--- config.mk ---
export PLATFORM = ihp-sg13g2
export DESIGN_NAME = status_array
export DESIGN_NICKNAME = d
export VERILOG_FILES = /design/src/rtl/status_array_pkg.sv /design/src/rtl/status_array.sv
export SDC_FILE = /design/constraint.sdc
export NUM_CORES = 1
export LEC_CHECK = 0
export ABC_CLOCK_PERIOD_IN_PS = 1600
export BUFFER_PORTS_ARGS = -buffer_cell sg13g2_buf_2
export CELL_PAD_IN_SITES_DETAIL_PLACEMENT = 1
export CELL_PAD_IN_SITES_GLOBAL_PLACEMENT = 2
export CORE_ASPECT_RATIO = 0.7
export CORE_MARGIN = 22
export CORE_UTILIZATION = 37
export DETAILED_ROUTE_END_ITERATION = 8
export PLACE_DENSITY = 0.72
export SLEW_MARGIN = 25
export SYNTH_ARGS = -nofsm -noshare
export SYNTH_HDL_FRONTEND = slang
export SYNTH_SLANG_ARGS = --single-unit
--- constraint.sdc ---
create_clock -name clk -period 1.6 [get_ports clk]
set_input_delay 0.08 -clock clk [delete_from_list [all_inputs] [get_ports clk]]
set_output_delay 0.08 -clock clk [all_outputs]
set_load 0.005 [all_outputs]
--- src/rtl/status_array_pkg.sv ---
// status_array_pkg
//   Definitions shared by the cache status blocks.
//   flush_state_e : flush FSM encoding (IDLE = 0, FLUSH = 1).
package status_array_pkg;

    typedef enum logic {
        IDLE  = 1'b0,
        FLUSH = 1'b1
    } flush_state_e;

endpackage : status_array_pkg

--- src/rtl/status_array.sv ---
// status_array
//   DEPTH x WIDTH status array held in flops, with a per-bit masked write
//   port, a combinational read port and a flush engine that walks the whole
//   array clearing one entry per clock.
//
// Ports
//   clk        : clock, all state changes on the rising edge
//   rst        : synchronous active-high reset (clears array, aborts flush)
//   addr_in    : entry index for both read and write
//   in         : write data
//   wmask      : per-bit write enable (1 = bit written)
//   wen        : write strobe (ignored while a flush walk runs)
//   flush_req  : start a flush walk (ignored while one is running)
//   out        : read data at addr_in (0 when out of range or flushing)
//   flush_busy : high while the flush walk is in progress
//   flush_done : one-cycle pulse after the last entry is cleared
module status_array
    import status_array_pkg::*;
#(
    parameter int WIDTH = 1,
    parameter int DEPTH = 16,
    localparam int AW = $clog2(DEPTH)
) (
    input  logic             clk,
    input  logic             rst,
    input  logic [AW-1:0]    addr_in,
    input  logic [WIDTH-1:0] in,
    input  logic [WIDTH-1:0] wmask,
    input  logic             wen,
    input  logic             flush_req,
    output logic [WIDTH-1:0] out,
    output logic             flush_busy,
    output logic             flush_done
);

    localparam logic [AW-1:0] LAST_IDX = AW'(DEPTH - 1);
    localparam logic [AW:0]   DEPTH_W  = (AW + 1)'(DEPTH);

    flush_state_e     state_q, state_d;
    logic [AW-1:0]    cnt_q, cnt_d;
    logic             busy_q, busy_d;
    logic             done_q, done_d;

    // Flops, not RAM: the synchronous clear of every entry rules out
    // block RAM inference.
    logic [WIDTH-1:0] mem_q [DEPTH];

    logic             addr_valid;
    logic             wr_en;
    logic [WIDTH-1:0] wr_data_d;

    // Widen by one bit so the compare is meaningful for power-of-two DEPTH
    // as well as for odd sizes where addr_in can exceed DEPTH-1.
    assign addr_valid = ({1'b0, addr_in} < DEPTH_W);

    // Writes only land in IDLE; a write during the walk is simply dropped.
    assign wr_en     = (state_q == IDLE) && wen && addr_valid;
    assign wr_data_d = (mem_q[addr_in] & ~wmask) | (in & wmask);

    // Flush FSM next state. The counter stops at LAST_IDX and is reloaded,
    // so it never leaves 0..DEPTH-1 for odd DEPTH.
    always_comb begin
        state_d = state_q;
        cnt_d   = cnt_q;
        busy_d  = busy_q;
        done_d  = 1'b0;
        case (state_q)
            IDLE: begin
                if (flush_req) begin
                    state_d = FLUSH;
                    cnt_d   = '0;
                    busy_d  = 1'b1;
                end
            end
            FLUSH: begin
                if (cnt_q == LAST_IDX) begin
                    state_d = IDLE;
                    cnt_d   = '0;
                    busy_d  = 1'b0;
                    done_d  = 1'b1;
                end else begin
                    cnt_d = cnt_q + 1'b1;
                end
            end
            default: begin
                state_d = IDLE;
                cnt_d   = '0;
                busy_d  = 1'b0;
            end
        endcase
    end

    always_ff @(posedge clk) begin
        if (rst) begin
            state_q <= IDLE;
            cnt_q   <= '0;
            busy_q  <= 1'b0;
            done_q  <= 1'b0;
        end else begin
            state_q <= state_d;
            cnt_q   <= cnt_d;
            busy_q  <= busy_d;
            done_q  <= done_d;
        end
    end

    always_ff @(posedge clk) begin
        if (rst) begin
            for (int i = 0; i < DEPTH; i++) begin
                mem_q[i] <= '0;
            end
        end else if (state_q == FLUSH) begin
            mem_q[cnt_q] <= '0;
        end else if (wr_en) begin
            mem_q[addr_in] <= wr_data_d;
        end
    end

    // During the walk the array is half cleared; hide that by reading 0.
    assign out        = (busy_q || !addr_valid) ? '0 : mem_q[addr_in];
    assign flush_busy = busy_q;
    assign flush_done = done_q;

endmodule : status_array

==> key figures, run 1 <==
Status
  • Run status: completed

Timing
  • Setup TNS: 0 ps
  • Fmax: 709 MHz
  • Final worst slack: 189 ps
  • Clock Skew: 4.78 ps
  • Worst Max-Slew Pin Slew: 426 ps
  • WHS: 83.7 ps
  • Final setup fails: 0
  • Final period utilization: 0.882
  • Max-slew violation count: 0
  • Max-fanout violation count: 0
  • RSZ-0062 raised after global routing: false
  • Slew margin rel.: 0.830
  • Fin crit period: 1410 ps
  • Fin. Hold Viols: 0

Floorplanning
  • DIE WIDTH: 147 um
  • Initial core utilization: 0.394
  • Num rows: 18
  • Die area: 17100 um2
  • Core region area: 7020 um2
  • Ports: 13
  • Die height: 116 um
  • Well Taps: 0

Setup path
  • Crit Path Max Fanout: 8
  • CP Capture Type: flop
  • Critical-path cell list: or2_1, nor2_1, nand2b_1, o21ai_1, mux2_1
  • Cells on worst reg2reg path: 5
  • CP peak stage delay: 360 ps
  • Startpoint Class: flop
  • CP max stage cell: o21ai_1
  • Critical Path AT: 1480 ps
  • Critical path data required time: 1670 ps
  • Critical path class: flop to flop

Hold path
  • Hold depth: 3
  • HP Class: primary input to flop

Clocking
  • Cts hold-fix bufs: 0
  • CTS root buf: buf_4
  • Reg clk slew, reported paths: 50 ps
  • Clock Path Buffers: 2
  • CTS Buf Count: 5
  • CTS tree: done
  • CTS Sinks: 23
  • Number of setup buffers added after CTS: 0
  • H-tree levels: 2
  • Latest clock arrival within the worst-skew pair: 190 ps
  • Post_cts resized: 0

Layout
  • Finished Layout Cells: 222
  • Share of layout cells above drive strength 1: 0.0856
  • Final nets: 233
  • Layout area overhead: 11.3%
  • # diodes: 0

Power and ir drop
  • Internal power: 0.938 mW
  • Sw Share: 0.176
  • Power share of the combinational group: 0.091
  • Leakage power: 236 nW
  • Sequential Power Share: 0.693
  • Clock power share: 0.216
  • Peak VDD IR: 4550 uV
  • Psw: 0.200 mW
  • PD cells: 370 nW/um2

Yosys
  • Synth Register Bits: 23
  • Sequential share of the synthesized area: 0.407
  • Area fraction of the dominant cell type after synthesis: 0.407
  • Mapped Cells: 183
  • Average size of a mapped cell: 15.1 um2
  • Top cells by area, synth: dfrbpq_1 41%, mux2_1 10%, o21ai_1 5.6%
  • Synth area leader: dfrbpq_1
  • Mapped cell area: 2770 um2
  • Yosys warns: 1
  • Synth cell types: 27
  • Primary FF master, synth: dfrbpq_1

Routing
  • Vias per cell: 6.03
  • Wire per inst: 26.6 um
  • DR iter-0 viols: 113
  • Via count: 1338
  • Total wire length: 5900 um
  • Remaining DRCs: 0
  • Post-route ant nets: 0
  • DR pass1 iterations: 4

Placement
  • Hpwl dp: 4840 um
  • Setup slack at placement: 124 ps
  • Inst Count DP: 216
  • Buffers on Ports: 12
  • Final GP Congestion: 0.465

Job
  • Max-Cap Viols: 0

Global routing
  • First-pass GRT wire length: 9710 um
  • Initial antenna violation count: 0
  • Vias in the first global route: 1476
  • Pin count of the biggest net entering global routing: 9
  • Grt ovf: 0
  • Total track usage: 0.0498
worst max-delay path, delay by kind of cell (launching register included):
family,cells,cell delay (ps)
AOI/OAI and AO/OA,1,360
DFF,1,240
muxes,1,200
and+or+nand+nor,3,490
per-layer routing:
metal | part of all wire | wire, um | GRT usage
Metal2 | 0.51 | 2990 | 0.116
Metal3 | 0.48 | 2850 | 0.0862
Metal5 | 0.0020 | 12 | 0
Metal4 | 0.0070 | 41 | 0
Yosys cell counts (3+ instances only):
cell / n
nor2_1: 8
dfrbpq_1: 23
nor2b_1: 12
and2_1: 3
buf_4: 3
nor3_1: 8
inv_1: 7
buf_2: 3
o21ai_1: 17
or2_1: 6
nand3_1: 13
buf_1: 4
nand2_1: 20
mux2_1: 16
a21oi_1: 11
nand2b_1: 5
a21o_1: 7
a221oi_1: 4
cell usage in the layout, fill, tap and decap left out, types with 3 or more instances in the layout:
cell | synthesis | final
dfrbpq_1 | 23 | 23
tiehi | 1 | 23
nand2_1 | 20 | 20
o21ai_1 | 17 | 17
mux2_1 | 16 | 16
nand3_1 | 13 | 13
nor2b_1 | 12 | 12
buf_2 | 3 | 12
a21oi_1 | 11 | 11
buf_1 | 4 | 9
inv_1 | 7 | 8
nor3_1 | 8 | 8
nor2_1 | 8 | 8
a21o_1 | 7 | 7
or2_1 | 6 | 6
nand2b_1 | 5 | 5
buf_4 | 3 | 5
a221oi_1 | 4 | 4
and2_1 | 3 | 3
area by class of cell:
class	instances	area (um2)
timing repair buffer	21	174
sequential	23	1130
inverter	8	45.4
fill	503	3940
tie	23	167
multi-input combinational	141	1490
clock inverter	1	5.44
clock buffer	5	72.6
state kept, by name, indices dropped and copies added (netlist names):
register / flops
flush_busy: 1
state_q: 1
flush_done: 1
mem_q: 16
cnt_q: 4
power groups by stage:
stage,Combinational [mW],Clock [mW],Sequential [mW]
after global routing,0.115,0.281,0.788
after CTS,0.103,0.260,0.788
final,0.103,0.246,0.789
after detailed placement,0.102,0,0.799
after floorplan,0.0744,0,0.797
after global placement,0.101,0,0.799
cell families after synthesis:
group | count (synthesis) | share of synthesized area
AOI/OAI and AO/OA | 39 | 0.145
other | 1 | 0.00262
buffers and inverters | 18 | 0.0525
and+or+nand+nor | 85 | 0.274
muxes | 17 | 0.119
DFF | 23 | 0.407
worst paths after layout:
path	end	slack, ps	start
worst max register to register	mem_q[14]	190	state_q
worst min-delay path	flush_busy	80	flush_req
worst min register to register	cnt_q[1]	300	cnt_q[1]
worst max-delay path	mem_q[14]	190	state_q
per-stage QoR:
stage                     instance area [um2]  utilization  total power [mW]
final                                    3080        0.439              1.14
after global placement                   3000        0.427             0.899
after global routing                     3080        0.439              1.18
after CTS                                3080        0.439              1.15
after floorplan                          2930            -             0.871
after detailed placement                 3000        0.427             0.901
(Power assumes the default switching activity.)
==> inputs of run 2 (changes only) <==
--- a/config.mk
+++ b/config.mk
@@ -5,7 +5,7 @@
 export SDC_FILE = /design/constraint.sdc
 export NUM_CORES = 1
 export LEC_CHECK = 0
-export ABC_CLOCK_PERIOD_IN_PS = 1600
+export ABC_CLOCK_PERIOD_IN_PS = 1500
 export BUFFER_PORTS_ARGS = -buffer_cell sg13g2_buf_2
 export CELL_PAD_IN_SITES_DETAIL_PLACEMENT = 1
 export CELL_PAD_IN_SITES_GLOBAL_PLACEMENT = 2
==> constraint.sdc (replaced) <==
create_clock -name clk -period 1.5 [get_ports clk]
set_input_delay 0.075 -clock clk [delete_from_list [all_inputs] [get_ports clk]]
set_output_delay 0.075 -clock clk [all_outputs]
set_load 0.005 [all_outputs]
==> run 2 against run 1 <==
  * Die area is the same
  * First-iteration DRC count shrank 46%
  * Sequential cell count is the same
  * Clock skew shrank 0.66 ps
  * Setup slack lost 7.4 ps
  * Largest power group unchanged
  * Highest routed layer unchanged
==> key figures, run 2 (synthesis gave the netlist of run 1 again) <==
Status
  • Run status: completed

Clocking
  • CTS Buf Count: 5 (unchanged)
  • H-tree levels: 2 (unchanged)
  • Clock Path Buffers: 2 (unchanged)
  • CTS Sinks: 23 (unchanged)
  • Reg clk slew, reported paths: 50 ps (about the same)
  • Number of setup buffers added after CTS: 0 (unchanged)
  • CTS root buf: buf_4
  • Post_cts resized: 0 (unchanged)
  • CTS tree: done
  • Latest clock arrival within the worst-skew pair: 190 ps (about the same)
  • Cts hold-fix bufs: 0 (unchanged)

Global routing
  • Pin count of the biggest net entering global routing: 9 (unchanged)
  • Vias in the first global route: 1515 (+2.6%)
  • Initial antenna violation count: 0 (unchanged)
  • Total track usage: 0.0509 (+0.00105)
  • First-pass GRT wire length: 9940 um (+2.4%)
  • Grt ovf: 0 (unchanged)

Power and ir drop
  • Power share of the combinational group: 0.094 (+0.003)
  • Clock power share: 0.222 (+0.006)
  • Leakage power: 233 nW (-1.3%)
  • Sw Share: 0.184 (+0.00792)
  • Peak VDD IR: 2440 uV (-46%)
  • PD cells: 397 nW/um2 (+7.4%)
  • Psw: 0.225 mW (+13%)
  • Sequential Power Share: 0.685 (-0.008)
  • Internal power: 1.00 mW (+6.7%)

Layout
  • Share of layout cells above drive strength 1: 0.0897 (+0.00410)
  • Final instance area: 3090 um2 (+0.29%)
  • Fill cells: 519 (+3.2%)
  • Layout area overhead: 11.6%
  • Most frequent cells in the layout: 23 x dfrbpq_1, 23 x tiehi, 20 x nand2_1
  • Top flop regs: mem_q x16, cnt_q x4
  • Finished Layout Cells: 223 (+0.45%)
  • # diodes: 0 (unchanged)
  • Final nets: 234 (+0.43%)
  • Largest register FFs: 16 (unchanged)
  • Register bank with the most flops: mem_q

Routing
  • DR iter-0 viols: 61 (-46%)
  • Remaining DRCs: 0 (unchanged)
  • Wire per inst: 27.2 um (+2.6%)
  • Via count: 1435 (+7.2%)
  • Post-route ant nets: 0 (unchanged)
  • DR pass1 iterations: 4 (unchanged)
  • Vias per cell: 6.43 (+6.8%)
  • Total wire length: 6080 um (+3.1%)

Setup path
  • Critical Path AT: 1400 ps (-80 ps)
  • R2R Path End: mem_q[11]
  • Reg2reg setup slack: 180 ps (about the same)
  • Cells on worst reg2reg path: 6 (+1)
  • CP Capture Type: flop
  • Critical path class: flop to flop
  • Critical path data required time: 1580 ps (-90 ps)
  • Reg-to-reg startpoint: state_q
  • Crit Path Max Fanout: 7 (-1)
  • Startpoint Class: flop

Timing
  • Fmax: 759 MHz (+7.0%)
  • RSZ-0062 raised after global routing: false
  • Slew margin rel.: 0.846 (+0.0158)
  • Fin. Hold Viols: 0 (unchanged)
  • Fin crit period: 1320 ps (-92.6 ps)
  • Max-fanout violation count: 0 (unchanged)
  • Setup TNS: 0 ps (unchanged)
  • Final setup fails: 0 (unchanged)
  • Max-slew violation count: 0 (unchanged)
  • Final period utilization: 0.879 (-0.00294)
  • Clock Skew: 4.12 ps (-0.660 ps)
  • Worst Max-Slew Pin Slew: 386 ps (-39.7 ps)

Hold path
  • Hold Startpoint: flush_req
  • HP Class: primary input to flop
  • Hold depth: 3 (unchanged)
  • Hold Path End: flush_busy

Floorplanning
  • Initial core utilization: 0.394 (unchanged)
  • Die height: 116 um (unchanged)
  • Core region area: 7020 um2 (unchanged)
  • Well Taps: 0 (unchanged)
  • Num rows: 18 (unchanged)
  • Ports: 13 (unchanged)
  • DIE WIDTH: 147 um (unchanged)
  • Die area: 17100 um2 (unchanged)

Placement
  • Hpwl dp: 4820 um (-0.30%)
  • Inst Count DP: 217 (+0.46%)
  • Placed instance area: 3010 um2 (+0.30%)
  • Final GP Congestion: 0.464 (-0.15%)
  • Buffers on Ports: 12 (unchanged)

Job
  • Max-Cap Viols: 0 (unchanged)
## run 2: how the worst max path moves through the flow
stage	end	slack (ps)	start
after detailed placement	mem_q[12]	90	addr_in[0]
after floorplan	mem_q[10]	360	state_q
after global placement	mem_q[9]	160	addr_in[0]
after global routing	mem_q[11]	60	state_q
after CTS	mem_q[11]	170	state_q
final	mem_q[11]	180	state_q
## run 2: power groups by stage
| stage | Clock, mW | Sequential [mW] | Combinational (mW) |
|---|---|---|---|
| global placement | 0 | 0.851 | 0.111 |
| detailed placement | 0 | 0.852 | 0.113 |
| floorplan | 0 | 0.850 | 0.0794 |
| CTS | 0.287 | 0.839 | 0.114 |
| global route | 0.310 | 0.839 | 0.128 |
| finish | 0.272 | 0.840 | 0.115 |
## run 2: layout make-up
type                       count  area (um2)  share of cell area
multi-input combinational    141        1490               0.482
sequential                    23        1130               0.365
timing repair buffer          22         183              0.0593
tie                           23         167              0.0541
clock buffer                   5        72.6              0.0235
inverter                       8        45.4              0.0147
clock inverter                 1        5.44             0.00176
## run 2: metal layers
metal	share of wire	track usage	wire length (um)
Metal4	0.031	0	188
Metal5	0.0028	0	17
Metal2	0.50	0.122	3020
Metal3	0.47	0.0852	2850
## run 2: metrics by stage
stage | setup slack [ps] | total power, mW | hold slack [ps] | util
after global routing | 60.9 | 1.28 | 82.5 | 0.440
after global placement | 156 | 0.962 | 279 | 0.429
final | 182 | 1.23 | 96.0 | 0.440
after floorplan | 356 | 0.929 | 200 | -
after CTS | 174 | 1.24 | 80.6 | 0.440
after detailed placement | 94.5 | 0.964 | 290 | 0.429
## run 2: worst max-delay path: stages, from the launching register on
cell and delay (ps):
dfrbpq_1 220, buf_1 160, nand2_1 100, a21o_1 140, nor3_1 260, nand3_1 160, mux2_1 160
==> inputs of run 3 (changes only) <==
--- a/config.mk
+++ b/config.mk
@@ -6,14 +6,15 @@
 export NUM_CORES = 1
 export LEC_CHECK = 0
 export ABC_CLOCK_PERIOD_IN_PS = 1500
-export BUFFER_PORTS_ARGS = -buffer_cell sg13g2_buf_2
 export CELL_PAD_IN_SITES_DETAIL_PLACEMENT = 1
 export CELL_PAD_IN_SITES_GLOBAL_PLACEMENT = 2
 export CORE_ASPECT_RATIO = 0.7
 export CORE_MARGIN = 22
 export CORE_UTILIZATION = 37
+export CTS_CLUSTER_SIZE = 4
 export DETAILED_ROUTE_END_ITERATION = 8
-export PLACE_DENSITY = 0.72
+export DONT_BUFFER_PORTS = 1
+export PLACE_DENSITY = 0.69
 export SLEW_MARGIN = 25
 export SYNTH_ARGS = -nofsm -noshare
 export SYNTH_HDL_FRONTEND = slang
==> run 3 against run 2 <==
  * Maximum frequency shrank 4.6%
  * Clock skew shrank 1.1 ps
  * Via count shrank 8.6%
  * Hold slack lost 78 ps
  * Wire length shrank 2.9%
  * First-iteration DRC count grew 30%
  * Sequential power is essentially flat
  * Critical endpoint is now mem_q[1]
==> key figures, run 3 (synthesis gave the netlist of run 1 again) <==
Status
  • Run status: completed

Clocking
  • Reg clk slew, reported paths: 50 ps (about the same)
  • H-tree levels: 2 (unchanged)
  • CTS root buf: buf_4
  • CTS Buf Count: 5 (unchanged)
  • Clock Path Buffers: 2 (unchanged)
  • CTS Sinks: 23 (unchanged)
  • CTS tree: done
  • Latest clock arrival within the worst-skew pair: 190 ps (about the same)
  • Number of setup buffers added after CTS: 0 (unchanged)

Layout
  • Top flop regs: mem_q x16, cnt_q x4
  • Share of layout cells above drive strength 1: 0.0388 (-0.0509)
  • Fill cells: 505 (-2.7%)
  • # diodes: 0 (unchanged)
  • Layout area overhead: 6.89%
  • Register bank with the most flops: mem_q
  • Finished Layout Cells: 206 (-7.6%)
  • Most frequent cells in the layout: 23 x dfrbpq_1, 23 x tiehi, 20 x nand2_1
  • Largest register FFs: 16 (unchanged)
  • Final nets: 217 (-7.3%)
  • Final instance area: 2960 um2 (-4.2%)

Timing
  • RSZ-0062 raised after global routing: false
  • Final period utilization: 0.921 (+0.0422)
  • Final setup fails: 0 (unchanged)
  • Fmax: 724 MHz (-4.6%)
  • Clock Skew: 3.02 ps (-1.10 ps)
  • Fin. Hold Viols: 0 (unchanged)
  • Worst Max-Slew Pin Slew: 626 ps (+240 ps)
  • Fin crit period: 1380 ps (+63.3 ps)
  • Setup TNS: 0 ps (unchanged)
  • Max-fanout violation count: 0 (unchanged)
  • Max-slew violation count: 0 (unchanged)
  • Slew margin rel.: 0.750 (-0.0959)

Setup path
  • Startpoint Class: flop
  • Reg-to-reg startpoint: state_q
  • Critical path data required time: 1550 ps (-30 ps)
  • CP Capture Type: flop
  • Critical path class: flop to flop
  • Reg2reg setup slack: 120 ps (-60 ps)
  • Critical Path AT: 1430 ps (+30 ps)
  • Crit Path Max Fanout: 8 (+1)
  • R2R Path End: mem_q[1]
  • Cells on worst reg2reg path: 4 (-2)

Floorplanning
  • Ports: 13 (unchanged)
  • Num rows: 18 (unchanged)
  • DIE WIDTH: 147 um (unchanged)
  • Initial core utilization: 0.394 (unchanged)
  • Die height: 116 um (unchanged)
  • Core region area: 7020 um2 (unchanged)
  • Die area: 17100 um2 (unchanged)
  • Well Taps: 0 (unchanged)

Routing
  • Via count: 1312 (-8.6%)
  • Total wire length: 5900 um (-2.9%)
  • Vias per cell: 6.37 (-1.0%)
  • Remaining DRCs: 0 (unchanged)
  • DR pass1 iterations: 4 (unchanged)
  • Post-route ant nets: 0 (unchanged)
  • DR iter-0 viols: 79 (+30%)
  • Wire per inst: 28.6 um (+5.1%)

Hold path
  • Hold depth: 2 (-1)
  • Hold Startpoint: flush_req
  • Hold Path End: flush_busy
  • HP Class: primary input to flop

Placement
  • Placed instance area: 2860 um2 (-5.1%)
  • Hpwl dp: 4550 um (-5.6%)
  • Inst Count DP: 199 (-8.3%)
  • Final GP Congestion: 0.459 (-1.2%)
  • Buffers on Ports: 0 (-12)

Global routing
  • GR Layer Usage Metal4: 0 (unchanged)
  • Metal2 Use GR: 0.111 (-0.0112)
  • Vias in the first global route: 1412 (-6.8%)
  • Grt ovf: 0 (unchanged)
  • Pin count of the biggest net entering global routing: 18 (+9)
  • First-pass GRT wire length: 9310 um (-6.3%)
  • Global routing's busiest layer: Metal2
  • Total track usage: 0.0482 (-0.00267)
  • Initial antenna violation count: 0 (unchanged)
  • Grt Metal3 use: 0.0844 (-0.000819)

Power and ir drop
  • Sw Share: 0.171 (-0.0126)
  • Clock power share: 0.226 (+0.004)
  • Sequential Power Share: 0.702 (+0.017)
  • Peak VDD IR: 3480 uV (+43%)
  • Psw: 0.205 mW (-9.0%)
  • Power share of the combinational group: 0.072 (-0.022)
  • PD cells: 405 nW/um2 (+2.0%)
  • Internal power: 0.993 mW (-0.81%)
  • Leakage power: 243 nW (+4.2%)

Job
  • Max-Cap Viols: 0 (unchanged)
-- run 3: cell types whose count changed in the layout (fill, tap and decap cells not counted) --
cell           change
buf_1              -5
buf_2             -13
nor3_2             +1
nor3_1             -1
dlygate4sd3_1      +1
-- run 3: cell type report --
cell class,count,area [um2],area share
clock buffer,5,72.6,0.0245
timing repair buffer,5,45.4,0.0153
tie,23,167,0.0564
inverter,8,45.4,0.0153
clock inverter,1,5.44,0.00184
multi-input combinational,141,1500,0.506
sequential,23,1130,0.381
-- run 3: through the flow --
stage / total power [mW] / hold slack (ps) / setup WS, ps / utilization
after floorplan: 0.929 / 200 / 356 / -
after global placement: 0.934 / 148 / 60.2 / 0.407
after detailed placement: 0.934 / 145 / 60.7 / 0.407
after CTS: 1.21 / 8.37 / 28.8 / 0.420
after global routing: 1.24 / 22.8 / 5.92 / 0.421
final: 1.20 / 17.6 / 118 / 0.421
-- run 3: critical path, stage by stage (launching register included) --
cell	delay [ps]
dfrbpq_1	250
or2_1	180
nor2_1	120
a221oi_1	530
o21ai_1	170
-- run 3: layer usage --
metal	routed length [um]	part of all wire
Metal2	2980	0.51
Metal3	2860	0.48
Metal4	55	0.0093
Metal5	0	0
-- run 3: worst max-delay path by stage --
stage,startpoint,endpoint,slack (ps),depth (start not counted)
4_1_cts,state_q,mem_q[11],30,6
2_1_floorplan,state_q,mem_q[10],360,6
3_5_place_dp,state_q,mem_q[11],60,6
6_report,state_q,mem_q[1],120,4
5_1_grt,state_q,mem_q[0],6,4
3_3_place_gp,state_q,mem_q[11],60,6
-- run 3: power by group through the flow --
stage	Combinational [mW]	Clock, mW	Sequential (mW)
after floorplan	0.0794	0	0.850
after detailed placement	0.0812	0	0.853
after global placement	0.0815	0	0.852
after global routing	0.0967	0.304	0.840
final	0.0858	0.271	0.841
after CTS	0.0843	0.281	0.841
-- run 3: repair_timing --
item / in CTS / in global routing
endpoints found under the hold margin: 5 / 0
hold buffers: 1 / 0
resized for setup: 0 / 1
endpoints found under the setup margin: 0 / 3
